--- config.mk ---
export PLATFORM = asap7
export DESIGN_NAME = mem_port_arbiter_flat
export DESIGN_NICKNAME = d
export VERILOG_FILES = /design/src/rtl/mem_arb_pkg.sv /design/src/rtl/mem_port_arbiter_if.sv /design/src/rtl/mem_arb_pick.sv /design/src/rtl/mem_port_arbiter.sv /design/src/flat_wrapper.sv
export SDC_FILE = /design/constraint.sdc
export NUM_CORES = 1
export LEC_CHECK = 0
export BUFFER_PORTS_ARGS = -buffer_cell BUFx2_ASAP7_75t_R
export CORE_UTILIZATION = 44
export CORNER = TC
export DETAILED_ROUTE_END_ITERATION = 6
export GPL_TIMING_DRIVEN = 0
export PLACE_DENSITY = 0.79
export SKIP_CTS_REPAIR_TIMING = 1
export SYNTH_ARGS = -nofsm -noshare
export SYNTH_HDL_FRONTEND = slang
export SYNTH_SLANG_ARGS = --single-unit
--- constraint.sdc ---
# times in ps, capacitances in fF
create_clock -name clk -period 330 [get_ports clk]
set_input_delay 66 -clock clk [delete_from_list [all_inputs] [get_ports clk]]
set_output_delay 66 -clock clk [all_outputs]
set_load 5 [all_outputs]
--- src/rtl/mem_arb_pkg.sv ---
// mem_arb_pkg: shared types and requester indices for the memory port arbiter
package mem_arb_pkg;
  localparam int REQ_FETCH = 0;
  localparam int REQ_DATA  = 1;
  localparam int REQ_LOAD  = 2;
  typedef enum logic [1:0] {IDLE, ACCESS, RESP} state_t;
  typedef logic [1:0] owner_t;
endpackage

--- src/rtl/mem_port_arbiter_if.sv ---
// mem_port_arbiter_if: requester handshake bundle plus the single memory port
interface mem_port_arbiter_if #(parameter int AW = 12, parameter int DW = 12);
  logic [2:0]      req;
  logic [2:0]      we;
  logic [3*AW-1:0] addr;
  logic [3*DW-1:0] wdata;
  logic [2:0]      gnt;
  logic [2:0]      done;
  logic [2:0]      err;
  logic [DW-1:0]   rdata;
  logic            busy;
  logic [AW-1:0]   mem_addr;
  logic            mem_write_enable;
  logic [DW-1:0]   mem_data_in;
  logic [DW-1:0]   mem_data_out;
  modport slave (
    input  req, we, addr, wdata, mem_data_out,
    output gnt, done, err, rdata, busy, mem_addr, mem_write_enable, mem_data_in
  );
  modport master (
    output req, we, addr, wdata, mem_data_out,
    input  gnt, done, err, rdata, busy, mem_addr, mem_write_enable, mem_data_in
  );
endinterface

--- src/rtl/mem_arb_pick.sv ---
// mem_arb_pick: fixed-priority winner select; starved data/fetch jump ahead of everything but the loader
module mem_arb_pick
  import mem_arb_pkg::*;
(
  input  logic [2:0] req_i,
  input  logic       starved_data_i,
  input  logic       starved_fetch_i,
  output logic [2:0] win_o,
  output owner_t     idx_o
);
  always_comb begin
    win_o = req_i[REQ_LOAD]                     ? 3'b100 :
            (req_i[REQ_DATA] && starved_data_i)   ? 3'b010 :
            (req_i[REQ_FETCH] && starved_fetch_i) ? 3'b001 :
            req_i[REQ_DATA]                     ? 3'b010 :
            req_i[REQ_FETCH]                    ? 3'b001 : 3'b000;
    idx_o = win_o[2] ? owner_t'(REQ_LOAD) : win_o[1] ? owner_t'(REQ_DATA) : owner_t'(REQ_FETCH);
  end
endmodule

--- src/rtl/mem_port_arbiter.sv ---
// mem_port_arbiter: shares one synchronous-read memory among fetch, data and loader,
// one 3-cycle access (IDLE -> ACCESS -> RESP) at a time
module mem_port_arbiter
  import mem_arb_pkg::*;
#(
  parameter int AW           = 12,
  parameter int DW           = 12,
  parameter int MEM_SIZE     = 255,
  parameter int STARVE_LIMIT = 4
) (
  input logic               clk,
  input logic               reset,
  mem_port_arbiter_if.slave bus
);
  localparam logic [3:0] LIM = 4'(STARVE_LIMIT);
  state_t        state_q, state_d;
  owner_t        owner_q, win_idx;
  logic [2:0]    win;
  logic [3:0]    starve_data_q, starve_data_d, starve_fetch_q, starve_fetch_d;
  logic [AW-1:0] addr_q, sel_addr;
  logic [DW-1:0] wdata_q, sel_wdata;
  logic          mwe_q, wr_q, oor_q, sel_oor, arb;

  mem_arb_pick u_pick (
    .req_i          (bus.req),
    .starved_data_i (starve_data_q == LIM),
    .starved_fetch_i(starve_fetch_q == LIM),
    .win_o          (win),
    .idx_o          (win_idx)
  );

  always_comb begin
    arb       = state_q == IDLE && |bus.req;
    sel_addr  = bus.addr[int'(win_idx)*AW +: AW];
    sel_wdata = bus.wdata[int'(win_idx)*DW +: DW];
    sel_oor   = 32'(sel_addr) >= MEM_SIZE;
    // counters only move in IDLE; a low req there clears them, a lost arbitration saturates up
    starve_data_d  = state_q != IDLE ? starve_data_q :
                     (bus.req[REQ_DATA] && !win[REQ_DATA]) ?
                     (starve_data_q == LIM ? LIM : starve_data_q + 4'd1) : 4'd0;
    starve_fetch_d = state_q != IDLE ? starve_fetch_q :
                     (bus.req[REQ_FETCH] && !win[REQ_FETCH]) ?
                     (starve_fetch_q == LIM ? LIM : starve_fetch_q + 4'd1) : 4'd0;
  end

  always_ff @(posedge clk or posedge reset) begin
    if (reset) state_q <= IDLE;
    else       state_q <= state_d;
  end

  always_comb begin
    state_d = state_q == IDLE ? (|bus.req ? ACCESS : IDLE) : state_q == ACCESS ? RESP : IDLE;
  end

  always_ff @(posedge clk or posedge reset) begin
    if (reset) begin
      owner_q        <= owner_t'(REQ_FETCH);
      addr_q         <= '0;
      wdata_q        <= '0;
      wr_q           <= 1'b0;
      mwe_q          <= 1'b0;
      oor_q          <= 1'b0;
      starve_data_q  <= 4'd0;
      starve_fetch_q <= 4'd0;
    end else begin
      starve_data_q  <= starve_data_d;
      starve_fetch_q <= starve_fetch_d;
      if (arb) begin
        owner_q <= win_idx;
        addr_q  <= sel_addr;
        wdata_q <= sel_wdata;
        wr_q    <= bus.we[win_idx];
        mwe_q   <= bus.we[win_idx] && !sel_oor;
        oor_q   <= sel_oor;
      end else if (state_q == ACCESS) begin
        mwe_q <= 1'b0;
      end
    end
  end

  always_comb begin
    bus.busy             = state_q != IDLE;
    bus.gnt              = state_q == ACCESS ? 3'b001 << owner_q : 3'b000;
    bus.done             = state_q == RESP ? 3'b001 << owner_q : 3'b000;
    bus.err              = (state_q == RESP && oor_q) ? 3'b001 << owner_q : 3'b000;
    bus.rdata            = (state_q == RESP && !oor_q && !wr_q) ? bus.mem_data_out : '0;
    bus.mem_addr         = addr_q;
    bus.mem_data_in      = wdata_q;
    bus.mem_write_enable = mwe_q;
  end
endmodule

--- src/flat_wrapper.sv ---
// flat-port wrapper written by rule: the top's interface ports become plain ports
module mem_port_arbiter_flat import mem_arb_pkg::*;
#(
  parameter int AW           = 12,
  parameter int DW           = 12,
  parameter int MEM_SIZE     = 255,
  parameter int STARVE_LIMIT = 4
)
  (clk, reset, bus_req, bus_we, bus_addr, bus_wdata, bus_mem_data_out, bus_gnt, bus_done, bus_err, bus_rdata, bus_busy, bus_mem_addr, bus_mem_write_enable, bus_mem_data_in);
  mem_port_arbiter_if #(.AW(AW), .DW(DW)) bus_i ();
  input logic clk;
  input logic reset;
  input wire logic [$bits(bus_i.req)-1:0] bus_req;
  input wire logic [$bits(bus_i.we)-1:0] bus_we;
  input wire logic [$bits(bus_i.addr)-1:0] bus_addr;
  input wire logic [$bits(bus_i.wdata)-1:0] bus_wdata;
  input wire logic [$bits(bus_i.mem_data_out)-1:0] bus_mem_data_out;
  output wire logic [$bits(bus_i.gnt)-1:0] bus_gnt;
  output wire logic [$bits(bus_i.done)-1:0] bus_done;
  output wire logic [$bits(bus_i.err)-1:0] bus_err;
  output wire logic [$bits(bus_i.rdata)-1:0] bus_rdata;
  output wire logic [$bits(bus_i.busy)-1:0] bus_busy;
  output wire logic [$bits(bus_i.mem_addr)-1:0] bus_mem_addr;
  output wire logic [$bits(bus_i.mem_write_enable)-1:0] bus_mem_write_enable;
  output wire logic [$bits(bus_i.mem_data_in)-1:0] bus_mem_data_in;
  assign bus_i.req = bus_req;
  assign bus_i.we = bus_we;
  assign bus_i.addr = bus_addr;
  assign bus_i.wdata = bus_wdata;
  assign bus_i.mem_data_out = bus_mem_data_out;
  assign bus_gnt = bus_i.gnt;
  assign bus_done = bus_i.done;
  assign bus_err = bus_i.err;
  assign bus_rdata = bus_i.rdata;
  assign bus_busy = bus_i.busy;
  assign bus_mem_addr = bus_i.mem_addr;
  assign bus_mem_write_enable = bus_i.mem_write_enable;
  assign bus_mem_data_in = bus_i.mem_data_in;
  mem_port_arbiter #(.AW(AW), .DW(DW), .MEM_SIZE(MEM_SIZE), .STARVE_LIMIT(STARVE_LIMIT)) u_core (.clk(clk), .reset(reset), .bus(bus_i));
endmodule
--- asap7_excerpts/config.mk ---
# Excerpt of asap7/config.mk
# The design's config.mk overrides what is set with ?=.
export DONT_USE_CELLS          = *x1p*_ASAP7* *xp*_ASAP7*
export DONT_USE_CELLS          += SDF* ICG*
export IO_PLACER_H             ?= M4
export IO_PLACER_V             ?= M5
export PLACE_DENSITY ?= 0.60
export MIN_ROUTING_LAYER       ?= M2
export MIN_CLK_ROUTING_LAYER   ?= M4
export MAX_ROUTING_LAYER       ?= M7
--- asap7_excerpts/tech.lef ---
# Excerpt of asap7/lef/asap7_tech_1x_201209.lef
LAYER M2
  TYPE ROUTING ;
  DIRECTION HORIZONTAL ;
  WIDTH 0.018 ;
  PITCH 0.045 0.036 ;
END M2
LAYER M3
  TYPE ROUTING ;
  DIRECTION VERTICAL ;
  PITCH 0.036 ;
  WIDTH 0.018 ;
END M3
LAYER M4
  TYPE ROUTING ;
  DIRECTION HORIZONTAL ;
  PITCH 0.048 ;
  WIDTH 0.024 ;
END M4
LAYER M5
  TYPE ROUTING ;
  DIRECTION VERTICAL ;
  PITCH 0.048 ;
  WIDTH 0.024 ;
END M5
LAYER M6
  TYPE ROUTING ;
  DIRECTION HORIZONTAL ;
  PITCH 0.064 ;
  WIDTH 0.032 ;
END M6
LAYER M7
  TYPE ROUTING ;
  DIRECTION VERTICAL ;
  PITCH 0.064 ;
  WIDTH 0.032 ;
  TYPE ROUTING ;
  DIRECTION VERTICAL ;
END M7
# Excerpt of asap7/lef/asap7sc7p5t_28_R_1x_220121a.lef
SITE asap7sc7p5t
  CLASS CORE ;
  SIZE 0.054 BY 0.270 ;
END asap7sc7p5t
--- asap7_excerpts/setRC.tcl ---
# Excerpt of asap7/setRC.tcl
# Resistance in kohm and capacitance in fF, per um of wire. Final timing uses extracted values instead.
set_layer_rc -layer M2 -resistance 4.62311E-02 -capacitance 1.84542E-01
set_layer_rc -layer M3 -resistance 3.63251E-02 -capacitance 1.53955E-01
set_layer_rc -layer M4 -resistance 2.03083E-02 -capacitance 1.89434E-01
set_layer_rc -layer M5 -resistance 1.93005E-02 -capacitance 1.71593E-01
set_layer_rc -layer M6 -resistance 1.18619E-02 -capacitance 1.76146E-01
set_layer_rc -layer M7 -resistance 1.25311E-02 -capacitance 1.47030E-01
set_wire_rc -signal -resistance 3.23151E-02 -capacitance 1.73323E-01
set_wire_rc -clock -resistance 5.13971E-02 -capacitance 1.44549E-01
--- asap7_excerpts/cells.lib ---
/* An excerpt, not the whole library; the values are those that the flow read. It holds, for a
   selection of cell families, the type with the most instances after synthesis. Some cells of the
   worst setup path after layout are included. Some of that path's arcs have their delay table, in
   full. Of an arc's conditions, only those that set its delay on the path are kept. Further tables
   are examples, with their first few index points only. Units and nominal conditions, the same in
   each file, are given once. Everything else is left out. */
/* asap7/lib/NLDM/asap7sc7p5t_AO_RVT_TT_nldm_211120.lib.gz */
library (asap7sc7p5t_AO_RVT_TT_nldm_211120) {
  delay_model : table_lookup;
  capacitive_load_unit (1,ff);
  leakage_power_unit : "1pW";
  time_unit : "1ps";
  voltage_unit : "1V";
  nom_temperature : 25;
  nom_voltage : 0.7;
  operating_conditions (PVT_0P7V_25C) {
    process : 1;
    temperature : 25;
    voltage : 0.7;
  }
  lu_table_template (delay_template_7x7_x1) {
    variable_1 : input_net_transition;
    variable_2 : total_output_net_capacitance;
  }
  cell (AO21x1_ASAP7_75t_R) {
    area : 0.08748;
    leakage_power () {
      value : 121.333;
    }
    pin (Y) {
      direction : output;
      function : "(A1 * A2) + (B)";
      max_capacitance : 46.08;
    }
    pin (A1) {
      direction : input;
      capacitance : 0.556025;
      rise_capacitance : 0.556025;
      fall_capacitance : 0.547479;
    }
    pin (A2) {
      direction : input;
      capacitance : 0.57002;
      rise_capacitance : 0.57002;
      fall_capacitance : 0.56961;
    }
    pin (B) {
      direction : input;
      capacitance : 0.570737;
      rise_capacitance : 0.56451;
      fall_capacitance : 0.570737;
    }
  }
  cell (AOI22x1_ASAP7_75t_R) {
    area : 0.1458;
    pin (Y) {
      direction : output;
      function : "(!A1 * !B1) + (!A1 * !B2) + (!A2 * !B1) + (!A2 * !B2)";
      max_capacitance : 46.08;
      timing () {
        related_pin : "B2";
        timing_sense : negative_unate;
        timing_type : combinational;
        when : "(!A1 * A2 * B1)";
        cell_rise (delay_template_7x7_x1) {
          index_1 ("5, 10, 20, 40, 80, 160, 320");
          index_2 ("0.72, 1.44, 2.88, 5.76, 11.52, 23.04, 46.08");
          values ( \
            "12.093, 14.985, 20.6589, 31.8668, 54.1662, 98.6811, 187.648", \
            "13.3971, 16.3207, 22.0386, 33.2867, 55.6096, 100.148, 189.128", \
            "15.877, 18.8783, 24.6317, 35.9448, 58.3262, 102.937, 191.939", \
            "19.5424, 23.0954, 29.6523, 41.1379, 63.525, 108.169, 197.243", \
            "24.7335, 29.2888, 37.1477, 50.695, 74.3134, 118.861, 208.161", \
            "31.8711, 37.8315, 48.0576, 65.0085, 92.8201, 140.552, 229.658", \
            "41.9652, 49.9257, 63.3174, 85.2802, 120.18, 177.503, 273.141" \
          );
        }
      }
    }
    pin (A1) {
      direction : input;
      capacitance : 1.07125;
      rise_capacitance : 1.07125;
      fall_capacitance : 1.05369;
    }
    pin (A2) {
      direction : input;
      capacitance : 1.20547;
      rise_capacitance : 1.20541;
      fall_capacitance : 1.20547;
    }
    pin (B1) {
      direction : input;
      capacitance : 0.977455;
      rise_capacitance : 0.977455;
      fall_capacitance : 0.976512;
    }
    pin (B2) {
      direction : input;
      capacitance : 1.12135;
      rise_capacitance : 1.10734;
      fall_capacitance : 1.12135;
    }
  }
}
/* asap7/lib/NLDM/asap7sc7p5t_INVBUF_RVT_TT_nldm_220122.lib.gz */
library (asap7sc7p5t_INVBUF_RVT_TT_nldm_211120) {
  lu_table_template (delay_template_7x7_x1) {
    variable_1 : input_net_transition;
    variable_2 : total_output_net_capacitance;
  }
  cell (BUFx6f_ASAP7_75t_R) {
    area : 0.1458;
    pin (Y) {
      direction : output;
      function : "A";
      max_capacitance : 184.32;
      timing () {
        related_pin : "A";
        timing_sense : positive_unate;
        timing_type : combinational;
        cell_fall (delay_template_7x7_x1) {
          index_1 ("5, 10, 20, 40, 80, 160, 320");
          index_2 ("2.88, 5.76, 11.52, 23.04, 46.08, 92.16, 184.32");
          values ( \
            "15.8558, 18.1043, 21.8641, 28.5753, 41.4033, 66.7055, 117.228", \
            "17.6858, 19.9362, 23.7036, 30.4251, 43.2495, 68.5685, 119.083", \
            "21.2604, 23.4789, 27.2467, 33.9522, 46.7578, 72.028, 122.543", \
            "27.2737, 29.6023, 33.501, 40.2615, 53.0502, 78.4474, 128.971", \
            "35.5785, 38.1133, 42.1747, 49.1103, 61.9839, 87.2891, 137.748", \
            "46.8189, 49.6562, 54.0969, 61.3466, 74.2953, 99.6163, 150.213", \
            "62.2754, 65.5446, 70.569, 78.3292, 91.6669, 116.761, 167" \
          );
        }
      }
    }
    pin (A) {
      direction : input;
      capacitance : 1.20287;
      rise_capacitance : 1.20169;
      fall_capacitance : 1.20287;
    }
  }
  cell (INVx1_ASAP7_75t_R) {
    area : 0.04374;
    leakage_power () {
      value : 51.1588;
    }
    pin (Y) {
      direction : output;
      function : "!A";
      max_capacitance : 46.08;
    }
    pin (A) {
      direction : input;
      capacitance : 0.619928;
      rise_capacitance : 0.619928;
      fall_capacitance : 0.619647;
    }
  }
}
/* asap7/lib/NLDM/asap7sc7p5t_SEQ_RVT_TT_nldm_220123.lib */
library (asap7sc7p5t_SEQ_RVT_TT_nldm_220123) {
  lu_table_template (delay_template_7x7) {
    variable_1 : input_net_transition;
    variable_2 : total_output_net_capacitance;
  }
  power_lut_template (passive_power_template_7x1) {
    variable_1 : input_transition_time;
  }
  cell (DFFASRHQNx1_ASAP7_75t_R) {
    area : 0.37908;
    leakage_power () {
      value : 288.555;
    }
    pin (QN) {
      direction : output;
      function : "IQN";
      max_capacitance : 46.08;
      timing () {
        related_pin : "CLK";
        timing_sense : non_unate;
        timing_type : rising_edge;
        cell_rise (delay_template_7x7) {
          index_1 ("5, 10, 20, 40, 80, 160, 320");
          index_2 ("0.72, 1.44, 2.88, 5.76, 11.52, 23.04, 46.08");
          values ( \
            "51.286, 56.4726, 65.0016, 79.1087, 103.387, 149.391, 240.437", \
            "53.0107, 58.1956, 66.7304, 80.8384, 105.117, 151.12, 242.151", \
            "56.3661, 61.5683, 70.0939, 84.197, 108.496, 154.343, 245.679", \
            "61.9452, 67.1315, 75.668, 89.7751, 114.05, 160.054, 251.087", \
            "69.8395, 75.034, 83.5705, 97.6775, 121.97, 167.944, 259.157", \
            "80.5917, 85.7686, 94.3048, 108.414, 132.658, 178.637, 269.669", \
            "94.6007, 99.7828, 108.309, 122.414, 146.703, 192.672, 283.54" \
          );
        }
      }
    }
    pin (CLK) {
      direction : input;
      capacitance : 0.462899;
      rise_capacitance : 0.462899;
      fall_capacitance : 0.461096;
      internal_power () {
        when : "(!D * !RESETN * !SETN * !QN)";
        rise_power (passive_power_template_7x1) {
          index_1 ("5, 10");
          values ( \
            "0.267014, 0.264108" \
          );
        }
      }
    }
    pin (D) {
      direction : input;
      capacitance : 0.561679;
      rise_capacitance : 0.561679;
      fall_capacitance : 0.558755;
    }
    pin (RESETN) {
      direction : input;
      capacitance : 0.73979;
      rise_capacitance : 0.73979;
      fall_capacitance : 0.737324;
    }
    pin (SETN) {
      direction : input;
      capacitance : 1.07945;
      rise_capacitance : 1.07724;
      fall_capacitance : 1.07945;
    }
    ff (IQN,IQNN) {
      clear : "!SETN";
      clocked_on : "CLK";
      next_state : "!D";
      preset : "!RESETN";
    }
  }
}
## The excerpt's cells in the synthesized netlist

Instances and area:

| library cell | number | area (um2) |
|---|---|---|
| INVx1 | 47 | 2.056 |
| DFFASRHQNx1 | 39 | 14.784 |
| AO21x1 | 38 | 3.324 |
| AOI22x1 | 5 | 0.729 |
| BUFx6f | 2 | 0.292 |
| types not in the excerpt (28) | 164 | 16.913 |
| total | 295 | 38.098 |

## Slew, load and delay along the final worst setup path

Loads are pin plus wire capacitance. Wire resistance can move a delay away from a plain table lookup.

- Path type: register to register
- Launch clock arrival: 54.7 ps

Arcs:

| library cell | arc | edges | wire delay to the input (ps) | input slew (ps) | load capacitance (fF) | arc delay (ps) | arrival at the output (ps) |
|---|---|---|---|---|---|---|---|
| DFFASRHQNx1 | CLK->QN | rise->rise | 0.0 | 37.7 | 1.40 | 66.1 | 120.8 |
| BUFx6f | A->Y | rise->rise | 0.1 | 25.8 | 4.82 | 22.5 | 143.5 |
| NAND2x2 | A->Y | rise->fall | 0.7 | 12.4 | 0.82 | 8.2 | 152.4 |
| OR4x1 | B->Y | fall->fall | 0.1 | 10.4 | 1.99 | 41.9 | 194.4 |
| BUFx6f | A->Y | fall->fall | 0.2 | 23.9 | 3.72 | 22.9 | 217.5 |
| OR4x1 | B->Y | fall->fall | 0.5 | 9.5 | 0.46 | 33.8 | 251.8 |
| OA211x2 | B->Y | fall->fall | 0.0 | 11.9 | 2.11 | 39.2 | 291.0 |
| OR4x1 | C->Y | fall->fall | 0.3 | 18.0 | 0.53 | 37.6 | 328.9 |
| OR5x1 | B->Y | fall->fall | 0.0 | 12.4 | 2.15 | 49.8 | 378.8 |
| AOI22x1 | B2->Y | fall->rise | 0.3 | 27.3 | 0.68 | 17.0 | 396.2 |

- Arrival: 396.2 ps
- Data required time: 366.6 ps
- Path slack: -29.6 ps

==> out/qor.txt <==
n_diodes: 0
GRT Total Usage: 0.0916
Pwr per Cell Area: 16700 mW/mm²
Die W: 11.3 µm
most frequent cells in the layout: 138 x BUFx2, 46 x INVx1, 39 x DFFASRHQNx1, 39 x TIEHIx1, 38 x AO21x1
sequential-to-total area share from yosys stat: 0.388
fill count: 503
first-pass GRT wire length: 1500 µm
VDD IR-drop max: 4500 µV
Final Hold Viols: 0
H-tree depth: 2
hold slack final: 28.6 ps
WL M4: 135 µm
total CTS buffers: 5
final wirelength: 982 µm
yosys warns: 1
Max-Cap Viols: 0
Clock Skews: 5.57 ps
Max Slew Vio Count: 0
Syn Area/Cell: 0.129 µm²
min cycle time layout: 360 ps
PortBufs: 136
Final period util: 1.09
worst-margin pin slew: 109 ps
Final setup viols: 12
Core Area: 84.8 µm²
asr flop ratio synth: 1.00
root buffer cell: BUFx2
post-DP HPWL: 814 µm
leading area contributor after synthesis: DFFASRHQNx1
Yosys top cell area share: 0.388
Cell Chain, Critical Path: BUFx6f -> NAND2x2 -> OR4x1 -> BUFx6f -> OR4x1 -> OA211x2 -> OR4x1 -> OR5x1 -> AOI22x1
failing checks: negative setup slack
DR top layer: M5
Clock Sinks: 39
Slowest cell on crit path: DFFASRHQNx1
Slew HR: 0.658
unrepaired setup endpoints after global routing: true
final core utilization: 0.635
CTS tree: built
Synth Flop Type: DFFASRHQNx1
via count: 3519
GPL Wtd Cong: 0.533
non-filler cells, final: 554
HP Class: in2async
CP dominant cell by count: OR4x1
Starting Density: 0.449
worst skew pair latency: 55 ps
main area contributors after synthesis: DFFASRHQNx1 39%, AO21x1 8.7%, AND2x2 7.1%
Die Y: 11.3 µm
Synth Register Bits: 39
Worst Path Max Fanout: 5
row count: 34
Starting DRT DRC Count: 97
DP Worst Slack: -41.0 ps
M3 WL: 446 µm
leakage: 41.8 nW
DRC viols: 0
top-level port count: 139
Die ar.: 128 µm²
Post-DRT Antenna Nets: 0
number of global-route vias before repair: 3390
WL M2: 332 µm
synthesized area: 38.1 µm²
Reg clk slew, reported paths: 38 ps
Setup crit end kind: flop
Worst setup SP type: flop
total power: 899 µW
outcome: finished, violations left
final worst slack: -29.6 ps
Worst Path Required: 367 ps
vias per cell: 6.35
Layout area overhead: 41.3%
fmax: 2780 MHz
CP Data Arrival Time: 396 ps
WL per Instance: 1.77 µm
fraction of layout cells with a size suffix above 1: 0.502
largest net degree at the start of global routing: 17
worst stage delay on the critical path: 66 ps
First-pass DRT Iterations: 2
fin nets: 577
most common cell after layout, fill and taps aside: BUFx2
total global routing overflow: 0
crit path kind: reg2reg
Post-Synthesis Cells: 295
placed cells: 539
number of distinct library cells after synthesis: 33
Clock Path Buffers: 2
through the flow:
step	instance area (µm²)	TNS, ps
floorplan	39.8	-24.5
global placement	51.7	-112
detailed placement	52.0	-135
CTS	52.8	-280
global route	53.8	-285
finish	53.8	-78.2
power breakdown:
group / internal, mW / switching (mW)
sequential: 0.226 / 0.0343
clock: 0.0313 / 0.0497
combinational: 0.247 / 0.311
total: 0.504 / 0.395
final timing paths:
path	from	endpoint	slack, ps	cells past startpoint
hold / removal	reset	u_core.bus.mem_addr[10]	29	2
min in group clk	bus_wdata[11]	u_core.bus.mem_data_in[11]	40	3
setup / recovery	u_core.starve_fetch_q[0]	u_core.oor_q	-30	9
setup reg to reg	u_core.starve_fetch_q[0]	u_core.oor_q	-30	9
hold reg to reg	u_core.oor_q	u_core.oor_q	60	1
max in group asynchronous	reset	u_core.bus.mem_addr[4]	195	4
flip-flops by register name, indices dropped and copies added (netlist names):
signal and flops:
u_core.bus.mem_addr 12, u_core.bus.mem_data_in 12, u_core.starve_data_q 4, u_core.starve_fetch_q 4
u_core.owner_q 2, u_core.state_q 2, u_core.bus.mem_write_enable 1, u_core.oor_q 1
u_core.wr_q 1
cells in the mapped netlist, types with 4 or more instances:
cell type and number:
INVx1 47, BUFx2 12, AOI22x1 5, AO22x1 4
AO21x1 38, AND4x1 5, OR3x1 8, OAI22x1 5
DFFASRHQNx1 39, AO221x1 7, NAND2x1 7, AO222x2 5
AND2x2 31, AND3x1 8, OA211x2 10, OR4x1 5
OA21x2 18, OAI21x1 4, NOR2x1 16, AO32x1 4
logic make-up (layout without fill, tap and decap cells):
kind of cell | count (synthesis) | count (layout) | synth area share
AOI/OAI and AO/OA | 101 | 101 | 0.295
and+or+nand+nor | 90 | 90 | 0.220
DFF | 39 | 39 | 0.388
buffers and inverters | 64 | 217 | 0.0961
other | 1 | 39 | 0.00115
metal layers:
| metal | global-route usage | vias to the layer above |
|---|---|---|
| M7 | 0 | - |
| M6 | 0 | 0 |
| M5 | 0.0330 | 0 |
| M4 | 0.0447 | 86 |
| M3 | 0.179 | 259 |
| M2 | 0.195 | 1801 |
| M1 | - | 1373 |
cell type report:
class / count / area [µm²] / area share
tie: 39 / 1.71 / 0.0317
tap: 68 / 1.98 / 0.0368
clock inverter: 2 / 0.175 / 0.00325
inverter: 47 / 2.10 / 0.0390
timing repair buffer: 146 / 11.3 / 0.209
buffer: 16 / 1.62 / 0.0301
multi-input combinational: 191 / 19.6 / 0.365
sequential: 39 / 14.8 / 0.275
clock buffer: 6 / 0.569 / 0.0106
critical path: cells and delay by family (launching register included):
kind	cells	cell delay, ps
AND/OR/NAND/NOR	5	171
flip-flops	1	66
AO/OA/AOI/OAI	2	56
buffers and inverters	2	45
No activity file was read; power rests on OpenSTA's default activity.
